==> src/rtl/exc_irq_ctrl.sv <==
// -----------------------------------------------------------------------------
// exc_irq_ctrl -- exception / interrupt controller for the single-cycle LEGv8
// core.
//
// NUM_IRQ external request lines are synchronised, latched as pending
// (per-channel level or rising-edge mode), masked and priority-selected
// (channel 0 highest). An undefined opcode beats every IRQ. Once the datapath
// has vectored (ExcAck) the controller enters SERVICE. Further requests are
// held off until ERET. An undefined opcode inside the handler raises a sticky
// double fault.
//
// Ports
//   clk          clock
//   reset        synchronous, active-low reset
//   ExtIRQ       asynchronous external requests, one per channel
//   IrqMask      1 = channel may be selected
//   NotAnInstr   decoder: current opcode is invalid
//   ERet         decoder: current instruction is ERET
//   ExcAck       datapath wrote ELR/ESR this cycle
//   Exc          exception request to the datapath (combinational)
//   EStatus      cause: 0000 none, 0001 IRQ, 0010 undefined, 1111 double fault
//   IrqId        winning channel when EStatus = 0001, else 0
//   ExtlAck      one-cycle acknowledge pulse to the serviced channel
//   SavedStatus  EStatus captured at the take
//   InService    handler is active
//   DoubleFault  sticky double-fault flag
// -----------------------------------------------------------------------------
module exc_irq_ctrl #(
  parameter int                 NUM_IRQ     = 4,
  parameter int                 ID_W        = 4,
  parameter logic [NUM_IRQ-1:0] EDGE_MASK   = '0,
  parameter int                 SYNC_STAGES = 2
) (
  input  logic               clk,
  input  logic               reset,
  input  logic [NUM_IRQ-1:0] ExtIRQ,
  input  logic [NUM_IRQ-1:0] IrqMask,
  input  logic               NotAnInstr,
  input  logic               ERet,
  input  logic               ExcAck,
  output logic               Exc,
  output logic [3:0]         EStatus,
  output logic [ID_W-1:0]    IrqId,
  output logic [NUM_IRQ-1:0] ExtlAck,
  output logic [3:0]         SavedStatus,
  output logic               InService,
  output logic               DoubleFault
);

  localparam logic [3:0] ST_NONE   = 4'b0000;
  localparam logic [3:0] ST_IRQ    = 4'b0001;
  localparam logic [3:0] ST_UNDEF  = 4'b0010;
  localparam logic [3:0] ST_DFAULT = 4'b1111;

  typedef enum logic {
    IDLE    = 1'b0,
    SERVICE = 1'b1
  } state_e;

  // Input synchroniser
  logic [NUM_IRQ-1:0] sync_q [SYNC_STAGES];
  logic [NUM_IRQ-1:0] s;
  logic [NUM_IRQ-1:0] s_prev_q;

  // Pending / selection
  logic [NUM_IRQ-1:0] pend_q;
  logic [NUM_IRQ-1:0] pend_d;
  logic [NUM_IRQ-1:0] cand;
  logic [NUM_IRQ-1:0] win_onehot;
  logic [NUM_IRQ-1:0] edge_clr;
  logic [ID_W-1:0]    winner;
  logic               irq_any;
  logic               take_irq;

  // Handler state and registered outputs
  state_e             state_q;
  logic [NUM_IRQ-1:0] ext_ack_q;
  logic [3:0]         saved_q;
  logic               in_service_q;
  logic               dfault_q;

  // ---------------------------------------------------------------------------
  // Synchroniser chain. s_prev_q keeps last cycle's synchronised value for
  // rising-edge detection on edge-mode channels.
  // NOTE: the synchroniser flops are ordinary registers (not a memory), so
  // clearing them on reset is cheap and keeps a stale pre-reset edge from
  // appearing as a fresh request once reset releases.
  // ---------------------------------------------------------------------------
  always_ff @(posedge clk) begin
    if (!reset) begin
      for (int i = 0; i < SYNC_STAGES; i++) sync_q[i] <= '0;
      s_prev_q <= '0;
    end else begin
      // NOTE: non-blocking assignments make every stage sample the value the
      // previous stage held before this edge, which is what forms the chain.
      sync_q[0] <= ExtIRQ;
      for (int i = 1; i < SYNC_STAGES; i++) sync_q[i] <= sync_q[i-1];
      s_prev_q <= s;
    end
  end

  assign s = sync_q[SYNC_STAGES-1];

  // ---------------------------------------------------------------------------
  // Priority select: the lowest set index of the masked pending vector wins.
  // Scanning downwards lets the lowest index overwrite any higher one.
  // NOTE: every variable gets a default before the loop so no path can leave
  // it unassigned, which would otherwise infer a latch.
  // ---------------------------------------------------------------------------
  always_comb begin
    cand       = pend_q & IrqMask;
    winner     = '0;
    win_onehot = '0;
    for (int k = NUM_IRQ - 1; k >= 0; k--) begin
      if (cand[k]) begin
        winner        = ID_W'(k);
        win_onehot    = '0;
        win_onehot[k] = 1'b1;
      end
    end
  end

  assign irq_any = |cand;

  // ---------------------------------------------------------------------------
  // Exception request. Re-evaluated every cycle so that a cause that changes
  // before the ack (e.g. a dropped level line) is the one that gets taken.
  // ---------------------------------------------------------------------------
  always_comb begin
    Exc     = 1'b0;
    EStatus = ST_NONE;
    IrqId   = '0;
    if (reset) begin
      case (state_q)
        IDLE: begin
          if (NotAnInstr) begin
            Exc     = 1'b1;
            EStatus = ST_UNDEF;
          end else if (irq_any) begin
            Exc     = 1'b1;
            EStatus = ST_IRQ;
            IrqId   = winner;
          end
        end
        SERVICE: begin
          if (NotAnInstr) begin
            Exc     = 1'b1;
            EStatus = ST_DFAULT;
          end
        end
        default: ;
      endcase
    end
  end

  // An IRQ take happens when the datapath acks while an IRQ is the cause.
  assign take_irq = (state_q == IDLE) && ExcAck && (EStatus == ST_IRQ);
  assign edge_clr = take_irq ? (win_onehot & EDGE_MASK) : '0;

  // Level channels mirror the synchronised line. Edge channels latch a rising
  // edge and hold it until their own take; a new edge wins over the clear.
  assign pend_d = (EDGE_MASK  & ((s & ~s_prev_q) | (pend_q & ~edge_clr)))
                | (~EDGE_MASK & s);

  always_ff @(posedge clk) begin
    if (!reset) pend_q <= '0;
    else        pend_q <= pend_d;
  end

  // ---------------------------------------------------------------------------
  // Take / service / return state machine with registered outputs.
  // Pending keeps accumulating in SERVICE; selection is simply not offered.
  // ---------------------------------------------------------------------------
  always_ff @(posedge clk) begin
    if (!reset) begin
      state_q      <= IDLE;
      ext_ack_q    <= '0;
      saved_q      <= ST_NONE;
      in_service_q <= 1'b0;
      dfault_q     <= 1'b0;
    end else begin
      ext_ack_q <= '0;
      case (state_q)
        IDLE: begin
          // ExcAck without a request is ignored; ERet has no meaning here.
          if (Exc && ExcAck) begin
            state_q      <= SERVICE;
            saved_q      <= EStatus;
            in_service_q <= 1'b1;
            if (EStatus == ST_IRQ) ext_ack_q <= win_onehot;
          end
        end
        SERVICE: begin
          // A fault inside the handler freezes the state; the core cannot
          // usefully return from a handler that itself faulted.
          if (NotAnInstr) begin
            dfault_q <= 1'b1;
          end else if (ERet) begin
            state_q      <= IDLE;
            in_service_q <= 1'b0;
          end
        end
        default: state_q <= IDLE;
      endcase
    end
  end

  assign ExtlAck     = ext_ack_q;
  assign SavedStatus = saved_q;
  assign InService   = in_service_q;
  assign DoubleFault = dfault_q;

endmodule

==> config.mk <==
export PLATFORM = ihp-sg13g2
export DESIGN_NAME = exc_irq_ctrl
export DESIGN_NICKNAME = d
export VERILOG_FILES = /design/src/rtl/exc_irq_ctrl.sv
export SDC_FILE = /design/constraint.sdc
export NUM_CORES = 1
export LEC_CHECK = 0
export ABC_CLOCK_PERIOD_IN_PS = 1200
export BUFFER_PORTS_ARGS = -buffer_cell sg13g2_buf_2
export CORE_MARGIN = 25
export CORE_UTILIZATION = 45
export DETAILED_ROUTE_END_ITERATION = 16
export PLACE_DENSITY = 0.8
export SLEW_MARGIN = 20
export SYNTH_ARGS = -nofsm -noshare
export SYNTH_HDL_FRONTEND = slang
export SYNTH_SLANG_ARGS = --single-unit
==> constraint.sdc <==
create_clock -name clk -period 1.2 [get_ports clk]
set_input_delay 0.18 -clock clk [delete_from_list [all_inputs] [get_ports clk]]
set_output_delay 0.18 -clock clk [all_outputs]
set_load 0.01 [all_outputs]
* Word level (Yosys, flattened, before mapping)
Memory sizes are Yosys's and may differ from the RTL's. A register that Yosys moved wholly into a read port is not among the register bits.
Index checks and enable logic that the tools add are counted.
** Storage, ports and cells
- Bits in writable memories :: 8
- Memories kept :: 1
- Logic and storage cells :: 64
- Register bits :: 11
** Operators by class
- Reduce and logical (&&, ||, !) cells :: 10
- Bitwise operators :: 7
- Equal/unequal tests :: 4
- Multiplexer cells :: 34
** Memory list
- sync_q :: depth 2, bits a word 4, read ports 2, clocked after memory_dff 1, wr ports 2, RTL line 61 : logic [NUM_IRQ-1:0] sync_q [SYNC_STAGES];
** Operators by type and width (count)
- two-way mux 4 bit :: 12
- two-way mux 1 bit :: 14
- one-hot mux 4 bit (2 select lines) :: 1
- OR reduction 4 bit :: 2
- OR reduction 7 bit :: 1
- two-way mux 2 bit :: 3
- one-hot mux 1 bit (2 select lines) :: 3
- OR reduction 6 bit :: 1
- OR reduction 5 bit :: 1
- AND 4 bit :: 1
- == test 4 x 1 -> 1 bit (second input constant) :: 1
- != test 2 bit (second input constant) :: 2
- NOT 1 bit :: 4
- AND reduction 2 bit :: 2
- two-way mux 3 bit :: 1
- AND reduction 3 bit :: 1
- != test 2 x 1 -> 1 bit (second input constant) :: 1
- OR 1 bit :: 2
- logical AND 1 bit :: 1
- logical NOT 1 bit :: 1

* Depth between registers and ports, before layout
Gate-level depths: netlist of run 1.
- Depth in word-level cells :: 9
- Depth in mapped cells :: 4
- Mapped depth without buffers :: 3

* Least setup slack after synthesis of run 1
OpenSTA, ideal clock, no wires.
- Path kind :: input port to output port
- From :: in reset
- To :: out EStatus[0]
- Buffers on the path :: 1
- Arrival time :: 599 ps
- Required time :: 1020 ps
- Slack :: 421 ps
- Cell stages on the path :: 4
- Cells stage by stage :: buf_4 -> nand2_1 -> nor2_1 -> a21o_1
** Between the ends
- Word-level cells in the longest chain between the ends :: 1
** Ends and longest elaborated chain
- start: declaration :: RTL line 35 : input logic reset,
- two-way mux 4 bit :: RTL line 133 : if (reset) begin
- end: declaration :: RTL line 42 : output logic [3:0] EStatus,
No other way between the ends.

* Worst setup path after layout of run 1
- From :: reg pend_q[2], read port of sync_q
- To :: out Exc
** Between the ends
- Word-level cells in the longest chain between the ends :: 6
** Ends and longest elaborated chain
- start: declaration :: RTL line 66 : logic [NUM_IRQ-1:0] pend_q;
- AND 4 bit :: RTL line 111 : cand = pend_q & IrqMask;
- OR reduction 4 bit :: RTL line 123 : assign irq_any = |cand;
- two-way mux 1 bit :: RTL line 139 : end else if (irq_any) begin
- two-way mux 1 bit :: RTL line 136 : if (NotAnInstr) begin
- one-hot mux 1 bit (2 select lines) :: RTL line 134 : case (state_q)
- two-way mux 1 bit :: RTL line 133
- end: declaration :: RTL line 41 : output logic Exc,
No other way between the ends.

==> metrics.csv, run 1 <==
stage;metric;value;unit
floorplan;Initial Util;46.63;%
sta;Hold Violations, Final;0;
synth;top cells by count, synth;dfrbpq_1 (22), and2_1 (14), nand2_1 (8);
detailed_routing;drt wl/cell;20.60;um
global_routing;global-route wire length before repair;4687;um
placement;placed inst area;0.002101;mm^2
sta;Slew Viols, Final;0;
floorplan;die area;0.01256;mm^2
synth;Post-Syn Area per Cell;18.83;um^2
placement;DP Worst Slack;267.3;ps
floorplan;Core Footprint;0.003716;mm^2
sta;Worst Max-Slew Pin Slew;228.0;ps
worst_hold_path;Worst Hold Class;in -> reg;
sta;Period minus WS final;1081;ps
worst_setup_path;CP Class;reg -> out;
sta;clock skew;8.476;ps
sta;max frequency;925.5;MHz
cts;CTS tree;done;
synth;Cell Area, Synth;0.001733;mm^2
worst_setup_path;CP Capture Type;output pin;
final_layout;proportion of layout cells with a drive suffix above 1;26.53;%
synth;Synth area leader;dfrbpq_1;
final_layout;area grow syn2layout;24.92;%
floorplan;TAP cells;0;
sta;Setup WS post-layout;119.5;ps
global_routing;initial antenna violation count;0;
final_layout;Nets;160;
final_layout;design area;0.002165;mm^2
synth;Synth Instances;92;
sta;Hold WS;131.2;ps
synth;register area share after synthesis;62.20;%
synth;most frequent cell after synthesis;dfrbpq_1;
final_layout;Ant. Diodes;0;
cts;CTS Buffer Depth;2;
detailed_routing;DRT iter0 DRCs;43;
sta;setup_tns;0;ps
detailed_routing;DRT antenna net count;0;
worst_setup_path;WP data arrival;900;ps
detailed_routing;Vias/cell;4.748;
sta;RSZ-0062 raised after global routing;false;
floorplan;Top-Level Pins;32;
cts;post_cts resized;0;
placement;routability congestion estimate from global placement;0.5191;
worst_setup_path;crit-path cells;a22oi_1, and2_1, o21ai_1, buf_2;
worst_setup_path;maximum fanout along the worst path;5;
global_routing;vias in the first global route;710;
detailed_routing;drt total wl;3028;um
synth;top cells by area, synth;dfrbpq_1 (62%), and2_1 (7.3%), a221oi_1 (3.4%);
global_routing;gr ovfl total;0;
worst_setup_path;Slowest cell on crit path;a22oi_1;
worst_setup_path;Crit path largest cell delay;200;ps
cts;Clk Latency, worst-skew pair;200;ps
floorplan;Die W;112.1;um
placement;Detailed Place HPWL;2489;um
cts;TritonCTS buffer count;5;
synth;Netlist cell types;24;
floorplan;row cnt;16;
outcome;status;complete, no violations;
sta;count of final setup violators;0;
power;VDD IR max;4.864;mV
synth;Yosys reg bits;22;
run;number of max-cap violations;0;
sta;worst rel slew slack;90.91;%
global_routing;total track usage;3.583;%
worst_setup_path;WP data required;1020;ps
cts;clock transition at the registers of the reported paths;60;ps
floorplan;DIE HEIGHT;112.1;um
detailed_routing;via count;698;
global_routing;largest net degree at the start of global routing;8;
sta;max-fanout violation count;0;
cts;# clock sinks;22;
cts;cts hold-fix bufs;0;
synth;synth warn;1;
detailed_routing;DRC Markers;0;
power;Power Density;628.7;mW/mm^2
cts;post-CTS setup buffers;0;
power;P_leak;105.0;nW
synth;Synth top area share;62.20;%
power;post-route total power;1.361;mW
cts;CTS H-tree lvls;2;
placement;port bufs;29;
sta;crit share post-route;90.04;%
cts;Root Driver;buf_2;
worst_setup_path;CP startpoint kind;register;
synth;ys flop type;dfrbpq_1;
detailed_routing;1st-pass router iterations;4;
## report_power, final
group | total [mW] | switching (mW) | internal, mW
Clock | 0.243 | 0.154 | 0.0884
Combinational | 0.0964 | 0.0542 | 0.0422
Sequential | 1.02 | 0.00803 | 1.01
## metrics by stage
stage          instances  util (%)
3_5_place_dp         139     56.54
4_1_cts              146     58.06
5_1_grt              147     58.25
6_report             147     58.25
3_3_place_gp         139     56.54
2_1_floorplan        114         -
## worst max-delay path, delay by kind of cell, from the launching register on
family	cells	cell delay (ps)
compound gates	2	270
buf+inv	1	90
flops	1	190
simple gates	1	160
## path summary, 6_finish.rpt
kind,cells past startpoint,slack (ps),start,end
hold reg to reg,1,260,sync_q[0][0],sync_q[1][0]
hold / removal,2,130,ExtIRQ[1],sync_q[0][1]
setup reg to reg,3,400,state_q,SavedStatus[0]
setup / recovery,4,120,pend_q[2],Exc
## flip-flops by register name (all words and copies together) (netlist names)
name,count
DoubleFault,1
InService,1
SavedStatus,3
sync_q,8
pend_q,4
ExtlAck,4
state_q,1
## final cells by class
type,instances,area [um^2]
Fill cell,213,1551
Sequential cell,22,1078
Multi-Input combinational cell,55,531.6
Timing Repair Buffer,33,292.1
Tie cell,24,174.2
Clock buffer,5,45.36
Inverter,6,32.66
Clock inverter,2,10.89
## layout by cell type (no fill, tap or decap), types with 2 or more instances in the layout
cell type,count
nand2b_1,2
nor2_1,6
nor3_1,2
buf_1,4
nand2_1,8
a221oi_1,4
tielo,2
buf_2,34
dfrbpq_1,22
a21o_1,3
nand3_1,3
a22oi_1,3
inv_1,8
a21oi_1,4
and2_1,14
tiehi,22
## routing by layer
metal	vias to the layer above	GRT usage, %	wire, um
Metal1	401	-	-
Metal4	0	0	21
Metal5	-	0	0
Metal3	6	5.393	1297
Metal2	291	9.424	1709
## logic make-up (layout without fill, tap and decap cells)
kind of cell | after synthesis | count (layout) | synth area share [%]
buffers and inverters | 13 | 46 | 6.283
flip-flops | 22 | 22 | 62.20
AO/OA/AOI/OAI | 15 | 15 | 10.05
other | 2 | 24 | 0.8378
AND/OR/NAND/NOR | 40 | 40 | 20.63
(Power assumes the default switching activity.)
==> run 2, diff against run 1 <==
--- a/config.mk
+++ b/config.mk
@@ -6,7 +6,7 @@
 export NUM_CORES = 1
 export LEC_CHECK = 0
 export ABC_CLOCK_PERIOD_IN_PS = 1200
-export BUFFER_PORTS_ARGS = -buffer_cell sg13g2_buf_2
+export BUFFER_PORTS_ARGS = -buffer_cell sg13g2_buf_4
 export CORE_MARGIN = 25
 export CORE_UTILIZATION = 45
 export DETAILED_ROUTE_END_ITERATION = 16
==> metrics.csv, run 2 (same netlist as run 1, synthesis figures left out) <==
stage;metric;value;unit
outcome;status;complete, no violations;
sta;worst rel slew slack;89.51;%
power;post-route total power;1.375;mW
sta;Slew Viols, Final;0;
worst_setup_path;WP data required;1020;ps
power;NetSw;0.2140;mW
cts;# clock sinks;22;
cts;CTS tree;done;
power;Int Pwr;1.161;mW
final_layout;proportion of layout cells with a drive suffix above 1;28.08;%
placement;Detailed Place HPWL;2728;um
floorplan;Initial Util;46.63;%
placement;port bufs;29;
sta;crit share post-route;93.13;%
final_layout;most frequent cells in the layout;buf_4 (29), tiehi (22), dfrbpq_1 (21);
cts;Root Driver;buf_2;
final_layout;multi-input logic area;537.1;um^2
floorplan;TAP cells;0;
worst_setup_path;WP data arrival;940;ps
placement;routability congestion estimate from global placement;0.5169;
final_layout;final core occ;62.50;%
detailed_routing;drt wl/cell;21.88;um
sta;Worst Max-Slew Pin Slew;263.0;ps
worst_setup_path;Reg2Reg Depth;3;
run;number of max-cap violations;0;
detailed_routing;DRT iter0 DRCs;69;
cts;clock transition at the registers of the reported paths;60;ps
worst_setup_path;maximum fanout along the worst path;5;
detailed_routing;DRT antenna net count;0;
global_routing;gr ovfl total;0;
cts;TritonCTS buffer count;5;
floorplan;Top-Level Pins;32;
global_routing;total track usage;3.641;%
final_layout;commonest non-fill, non-tap cell in the layout;buf_4;
final_layout;Nets;159;
sta;clock skew;9.404;ps
worst_hold_path;Worst Hold Class;in -> reg;
worst_setup_path;Reg2Reg Capture Point;state_q;
global_routing;global-route wire length before repair;4708;um
final_layout;Biggest register;sync_q;
sta;count of final setup violators;0;
sta;max frequency;894.8;MHz
worst_setup_path;CP endpoint;Exc;
worst_setup_path;CP Capture Type;output pin;
power;VDD IR max;4.349;mV
power;P_leak;101.7;nW
power;logic gate share of total power;8.2;%
worst_setup_path;flop-to-flop setup slack;380;ps
global_routing;vias in the first global route;703;
worst_setup_path;CP Class;reg -> out;
worst_setup_path;crit-path cells;a22oi_1, and2_1, o21ai_1, buf_4;
floorplan;DIE HEIGHT;112.1;um
cts;CTS H-tree lvls;2;
worst_setup_path;Worst setup startpoint;pend_q[2];
power;part of the power in registers;74.5;%
cts;CTS Buffer Depth;2;
final_layout;Ant. Diodes;0;
floorplan;die area;0.01256;mm^2
power;clock power share;17.3;%
cts;post-CTS setup buffers;0;
power;Power Density;591.9;mW/mm^2
cts;Clk Latency, worst-skew pair;200;ps
global_routing;largest net degree at the start of global routing;8;
detailed_routing;Vias/cell;4.897;
global_routing;initial antenna violation count;0;
sta;Hold Violations, Final;0;
detailed_routing;1st-pass router iterations;4;
detailed_routing;DRC Markers;0;
sta;max-fanout violation count;0;
final_layout;area grow syn2layout;34.03;%
floorplan;Die W;112.1;um
floorplan;Core Footprint;0.003716;mm^2
final_layout;Seq. cell area;0.001080;mm^2
sta;Period minus WS final;1118;ps
detailed_routing;drt total wl;3194;um
power;switching fraction of total power;15.57;%
floorplan;row cnt;16;
worst_setup_path;CP startpoint kind;register;
final_layout;max reg flops;8;
detailed_routing;via count;715;
final_layout;Layout fillers;194;
worst_setup_path;Crit path largest cell delay;220;ps
worst_setup_path;Slowest cell on crit path;a22oi_1;
worst_setup_path;Reg2Reg Launch Point;pend_q[0];
[run 2: changes by cell type in the layout (fill, tap and decap cells not counted), sizes merged]
cell  delta
buf      -1
[run 2: per-layer routing]
metal   part of all wire (%)  wire (um)  vias up  track usage, %
Metal2                    58       1857      295           9.767
Metal3                    40       1274       19           5.335
Metal1                     -          -      399               -
Metal4                   1.6         52        2               0
Metal5                  0.34         11        -               0
[run 2: area by class of cell]
type                    instances  area share, %
inverters                       6          1.406
repair buffers                 32          19.06
tie cells                      24          7.500
multi-input cells              55          23.13
clock inverters                 2         0.4688
flip-flops and latches         22          46.48
clock buffers                   5          1.953
[run 2: how the worst min path moves through the flow]
| stage | start | to | slack, ps | cells past startpoint |
|---|---|---|---|---|
| final | ExtIRQ[0] | sync_q[0][0] | 130 | 2 |
| after global routing | ExtIRQ[2] | sync_q[0][2] | 110 | 2 |
| after CTS | ExtIRQ[0] | sync_q[0][0] | 130 | 2 |
| after detailed placement | sync_q[0][3] | sync_q[1][3] | 250 | 1 |
| after global placement | sync_q[0][2] | sync_q[1][2] | 250 | 1 |
| after floorplan | sync_q[1][0] | pend_q[0] | 250 | 1 |
[run 2: metrics by stage]
step | cell area (um^2) | hold WS [ps] | std cells | setup TNS [ps] | setup WS [ps]
after CTS | 2315 | 125.2 | 146 | 0 | 40.71
after global routing | 2322 | 106.6 | 146 | -5.358 | -5.358
after floorplan | 1892 | 249.0 | 114 | 0 | 420.5
after global placement | 2259 | 250.1 | 139 | 0 | 292.4
final | 2322 | 130.4 | 146 | 0 | 82.46
after detailed placement | 2259 | 252.3 | 139 | 0 | 236.8
[run 2: timing repair]
item / in CTS / in global routing
gates resized for setup: 0 / 2
hold buffers: 0 / 0
setup endpoints to repair: 0 / 2
hold endpoints to repair: 0 / 0
[run 2: power groups by stage]
| stage | clock, mW | combinational [mW] | sequential [mW] |
|---|---|---|---|
| final | 0.238 | 0.112 | 1.02 |
| after global placement | 0 | 0.109 | 1.04 |
| after global routing | 0.278 | 0.125 | 1.02 |
| after CTS | 0.248 | 0.112 | 1.02 |
| after detailed placement | 0 | 0.112 | 1.04 |
| after floorplan | 0 | 0.0605 | 1.04 |
[run 2: worst max-delay path, delay by kind of cell, from the launching register on]
family                 cells  cell delay [ps]
flip-flops                 1              200
AO/OA/AOI/OAI              2              300
buffers and inverters      1               90
AND/OR/NAND/NOR            1              170
==> run 3, diff against run 2 <==
--- a/config.mk
+++ b/config.mk
@@ -5,12 +5,12 @@
 export SDC_FILE = /design/constraint.sdc
 export NUM_CORES = 1
 export LEC_CHECK = 0
-export ABC_CLOCK_PERIOD_IN_PS = 1200
+export ABC_CLOCK_PERIOD_IN_PS = 1400
 export BUFFER_PORTS_ARGS = -buffer_cell sg13g2_buf_4
 export CORE_MARGIN = 25
 export CORE_UTILIZATION = 45
 export DETAILED_ROUTE_END_ITERATION = 16
-export PLACE_DENSITY = 0.8
+export PLACE_DENSITY = 0.72
 export SLEW_MARGIN = 20
 export SYNTH_ARGS = -nofsm -noshare
 export SYNTH_HDL_FRONTEND = slang
==> constraint.sdc (replaced) <==
create_clock -name clk -period 1.4 [get_ports clk]
set_input_delay 0.21 -clock clk [delete_from_list [all_inputs] [get_ports clk]]
set_output_delay 0.21 -clock clk [all_outputs]
set_load 0.01 [all_outputs]
==> metrics.csv, run 3 (same netlist as run 1, synthesis figures left out) <==
stage;metric;value;unit
outcome;status;complete, no violations;
global_routing;initial antenna violation count;0;
final_layout;Biggest register;sync_q;
worst_setup_path;CP endpoint;IrqId[0];
final_layout;Post-Layout Cell Count;146;
cts;post-CTS setup buffers;0;
cts;# clock sinks;22;
placement;Detailed Place HPWL;2640;um
global_routing;vias in the first global route;720;
cts;clock transition at the registers of the reported paths;60;ps
detailed_routing;DRC Markers;0;
floorplan;row cnt;16;
final_layout;design area;0.002315;mm^2
worst_hold_path;Worst Hold Class;in -> reg;
placement;routability congestion estimate from global placement;0.5118;
worst_setup_path;WP data required;1190;ps
detailed_routing;1st-pass router iterations;4;
sta;crit share post-route;80.90;%
floorplan;die area;0.01256;mm^2
cts;cts hold-fix bufs;0;
worst_setup_path;flop-to-flop setup slack;610;ps
worst_setup_path;Worst setup startpoint;state_q;
sta;RSZ-0062 raised after global routing;false;
detailed_routing;DRT antenna net count;0;
floorplan;Initial Util;46.63;%
worst_setup_path;CP startpoint kind;register;
final_layout;Ant. Diodes;0;
sta;Period minus WS final;1133;ps
detailed_routing;drt wl/cell;21.21;um
power;P_leak;102.7;nW
final_layout;area grow syn2layout;33.61;%
worst_setup_path;Reg2Reg Depth;3;
floorplan;Die W;112.1;um
cts;CTS tree;done;
global_routing;largest net degree at the start of global routing;9;
detailed_routing;Metal3 wire length;1147;um
sta;Setup WS post-layout;267.5;ps
cts;Root Driver;buf_2;
sta;max-fanout violation count;0;
final_layout;proportion of layout cells with a drive suffix above 1;26.71;%
final_layout;commonest non-fill, non-tap cell in the layout;buf_4;
cts;post_cts resized;0;
detailed_routing;via count;687;
floorplan;Top-Level Pins;32;
worst_setup_path;WP data arrival;920;ps
floorplan;Core Footprint;0.003716;mm^2
detailed_routing;Metal2 WL;1917;um
sta;Hold WS;162.3;ps
cts;TritonCTS buffer count;5;
worst_setup_path;Reg2Reg Capture Point;SavedStatus[0];
sta;Slew Viols, Final;0;
sta;Hold Violations, Final;0;
floorplan;DIE HEIGHT;112.1;um
sta;worst rel slew slack;90.56;%
detailed_routing;drt total wl;3097;um
cts;CTS H-tree lvls;2;
placement;DP Worst Slack;400.6;ps
cts;Clk Latency, worst-skew pair;190;ps
cts;CTS Buffer Depth;2;
final_layout;most frequent cells in the layout;buf_4 (29), dfrbpq_1 (22), tiehi (22);
worst_setup_path;CP Capture Type;output pin;
worst_hold_path;hold path cells;2;
run;number of max-cap violations;0;
power;Power Density;508.7;mW/mm^2
global_routing;global-route wire length before repair;4629;um
detailed_routing;DRT iter0 DRCs;53;
sta;count of final setup violators;0;
final_layout;Layout fillers;187;
worst_setup_path;Reg2Reg Launch Point;state_q;
placement;Inst Count DP;139;
placement;port bufs;29;
placement;placed inst area;0.002259;mm^2
worst_setup_path;maximum fanout along the worst path;6;
final_layout;Nets;159;
sta;max frequency;883.0;MHz
global_routing;gr ovfl total;0;
sta;setup_tns;0;ps
detailed_routing;Vias/cell;4.705;
final_layout;max reg flops;8;
power;VDD IR max;4.318;mV
global_routing;total track usage;3.566;%
floorplan;TAP cells;0;
sta;clock skew;3.666;ps
sta;Worst Max-Slew Pin Slew;236.8;ps
detailed_routing;Routed Metal4 length;32;um
worst_setup_path;CP Class;reg -> out;
==> run 3: changes by cell type in the layout (fill, tap and decap cells not counted) <==
| cell | before | now |
|---|---|---|
| a21oi_1 | 3 | 4 |
| dfrbpq_2 | 1 | 0 |
| a21oi_2 | 1 | 0 |
| dfrbpq_1 | 21 | 22 |
==> run 3: worst min path at each step <==
| stage | from | endpoint | slack, ps |
|---|---|---|---|
| detailed placement | sync_q[0][1] | sync_q[1][1] | 250 |
| floorplan | sync_q[1][0] | pend_q[0] | 250 |
| global route | ExtIRQ[2] | sync_q[0][2] | 140 |
| finish | ExtIRQ[1] | sync_q[0][1] | 160 |
| CTS | ExtIRQ[1] | sync_q[0][1] | 150 |
| global placement | sync_q[1][1] | pend_q[1] | 250 |
==> run 3: per-stage QoR <==
step                      utilization (%)  power, mW
after floorplan                         -     0.9438
after global placement              60.79     0.9852
after detailed placement            60.79     0.9879
after CTS                           62.30      1.184
after global routing                62.30      1.216
final                               62.30      1.178
==> run 3: metal layers <==
| layer | share of wire, % | up-vias | GRT usage (%) |
|---|---|---|---|
| Metal1 | - | 400 | - |
| Metal5 | 0 | - | 0 |
| Metal2 | 62 | 283 | 9.920 |
| Metal3 | 37 | 4 | 4.958 |
| Metal4 | 1.0 | 0 | 0 |
==> run 3: layout make-up <==
type	instances	area [um^2]	share of cell area, %
inverter	6	32.66	1.411
multi-input combinational	55	531.6	22.96
tie	24	174.2	7.524
clock buffer	5	45.36	1.959
clock inverter	2	10.89	0.4702
timing repair buffer	32	442.7	19.12
sequential	22	1078	46.55
==> run 3: critical path, stage by stage (launching register included) <==
cell	delay (ps)
dfrbpq_1	250
nor2_2	100
nand3_1	160
a21oi_1	110
buf_4	120
==> run 3: power by group <==
group / switching, mW / internal (mW)
Sequential: 0.00751 / 0.869
Combinational: 0.0470 / 0.0490
Clock: 0.129 / 0.0757
Total: 0.184 / 0.994
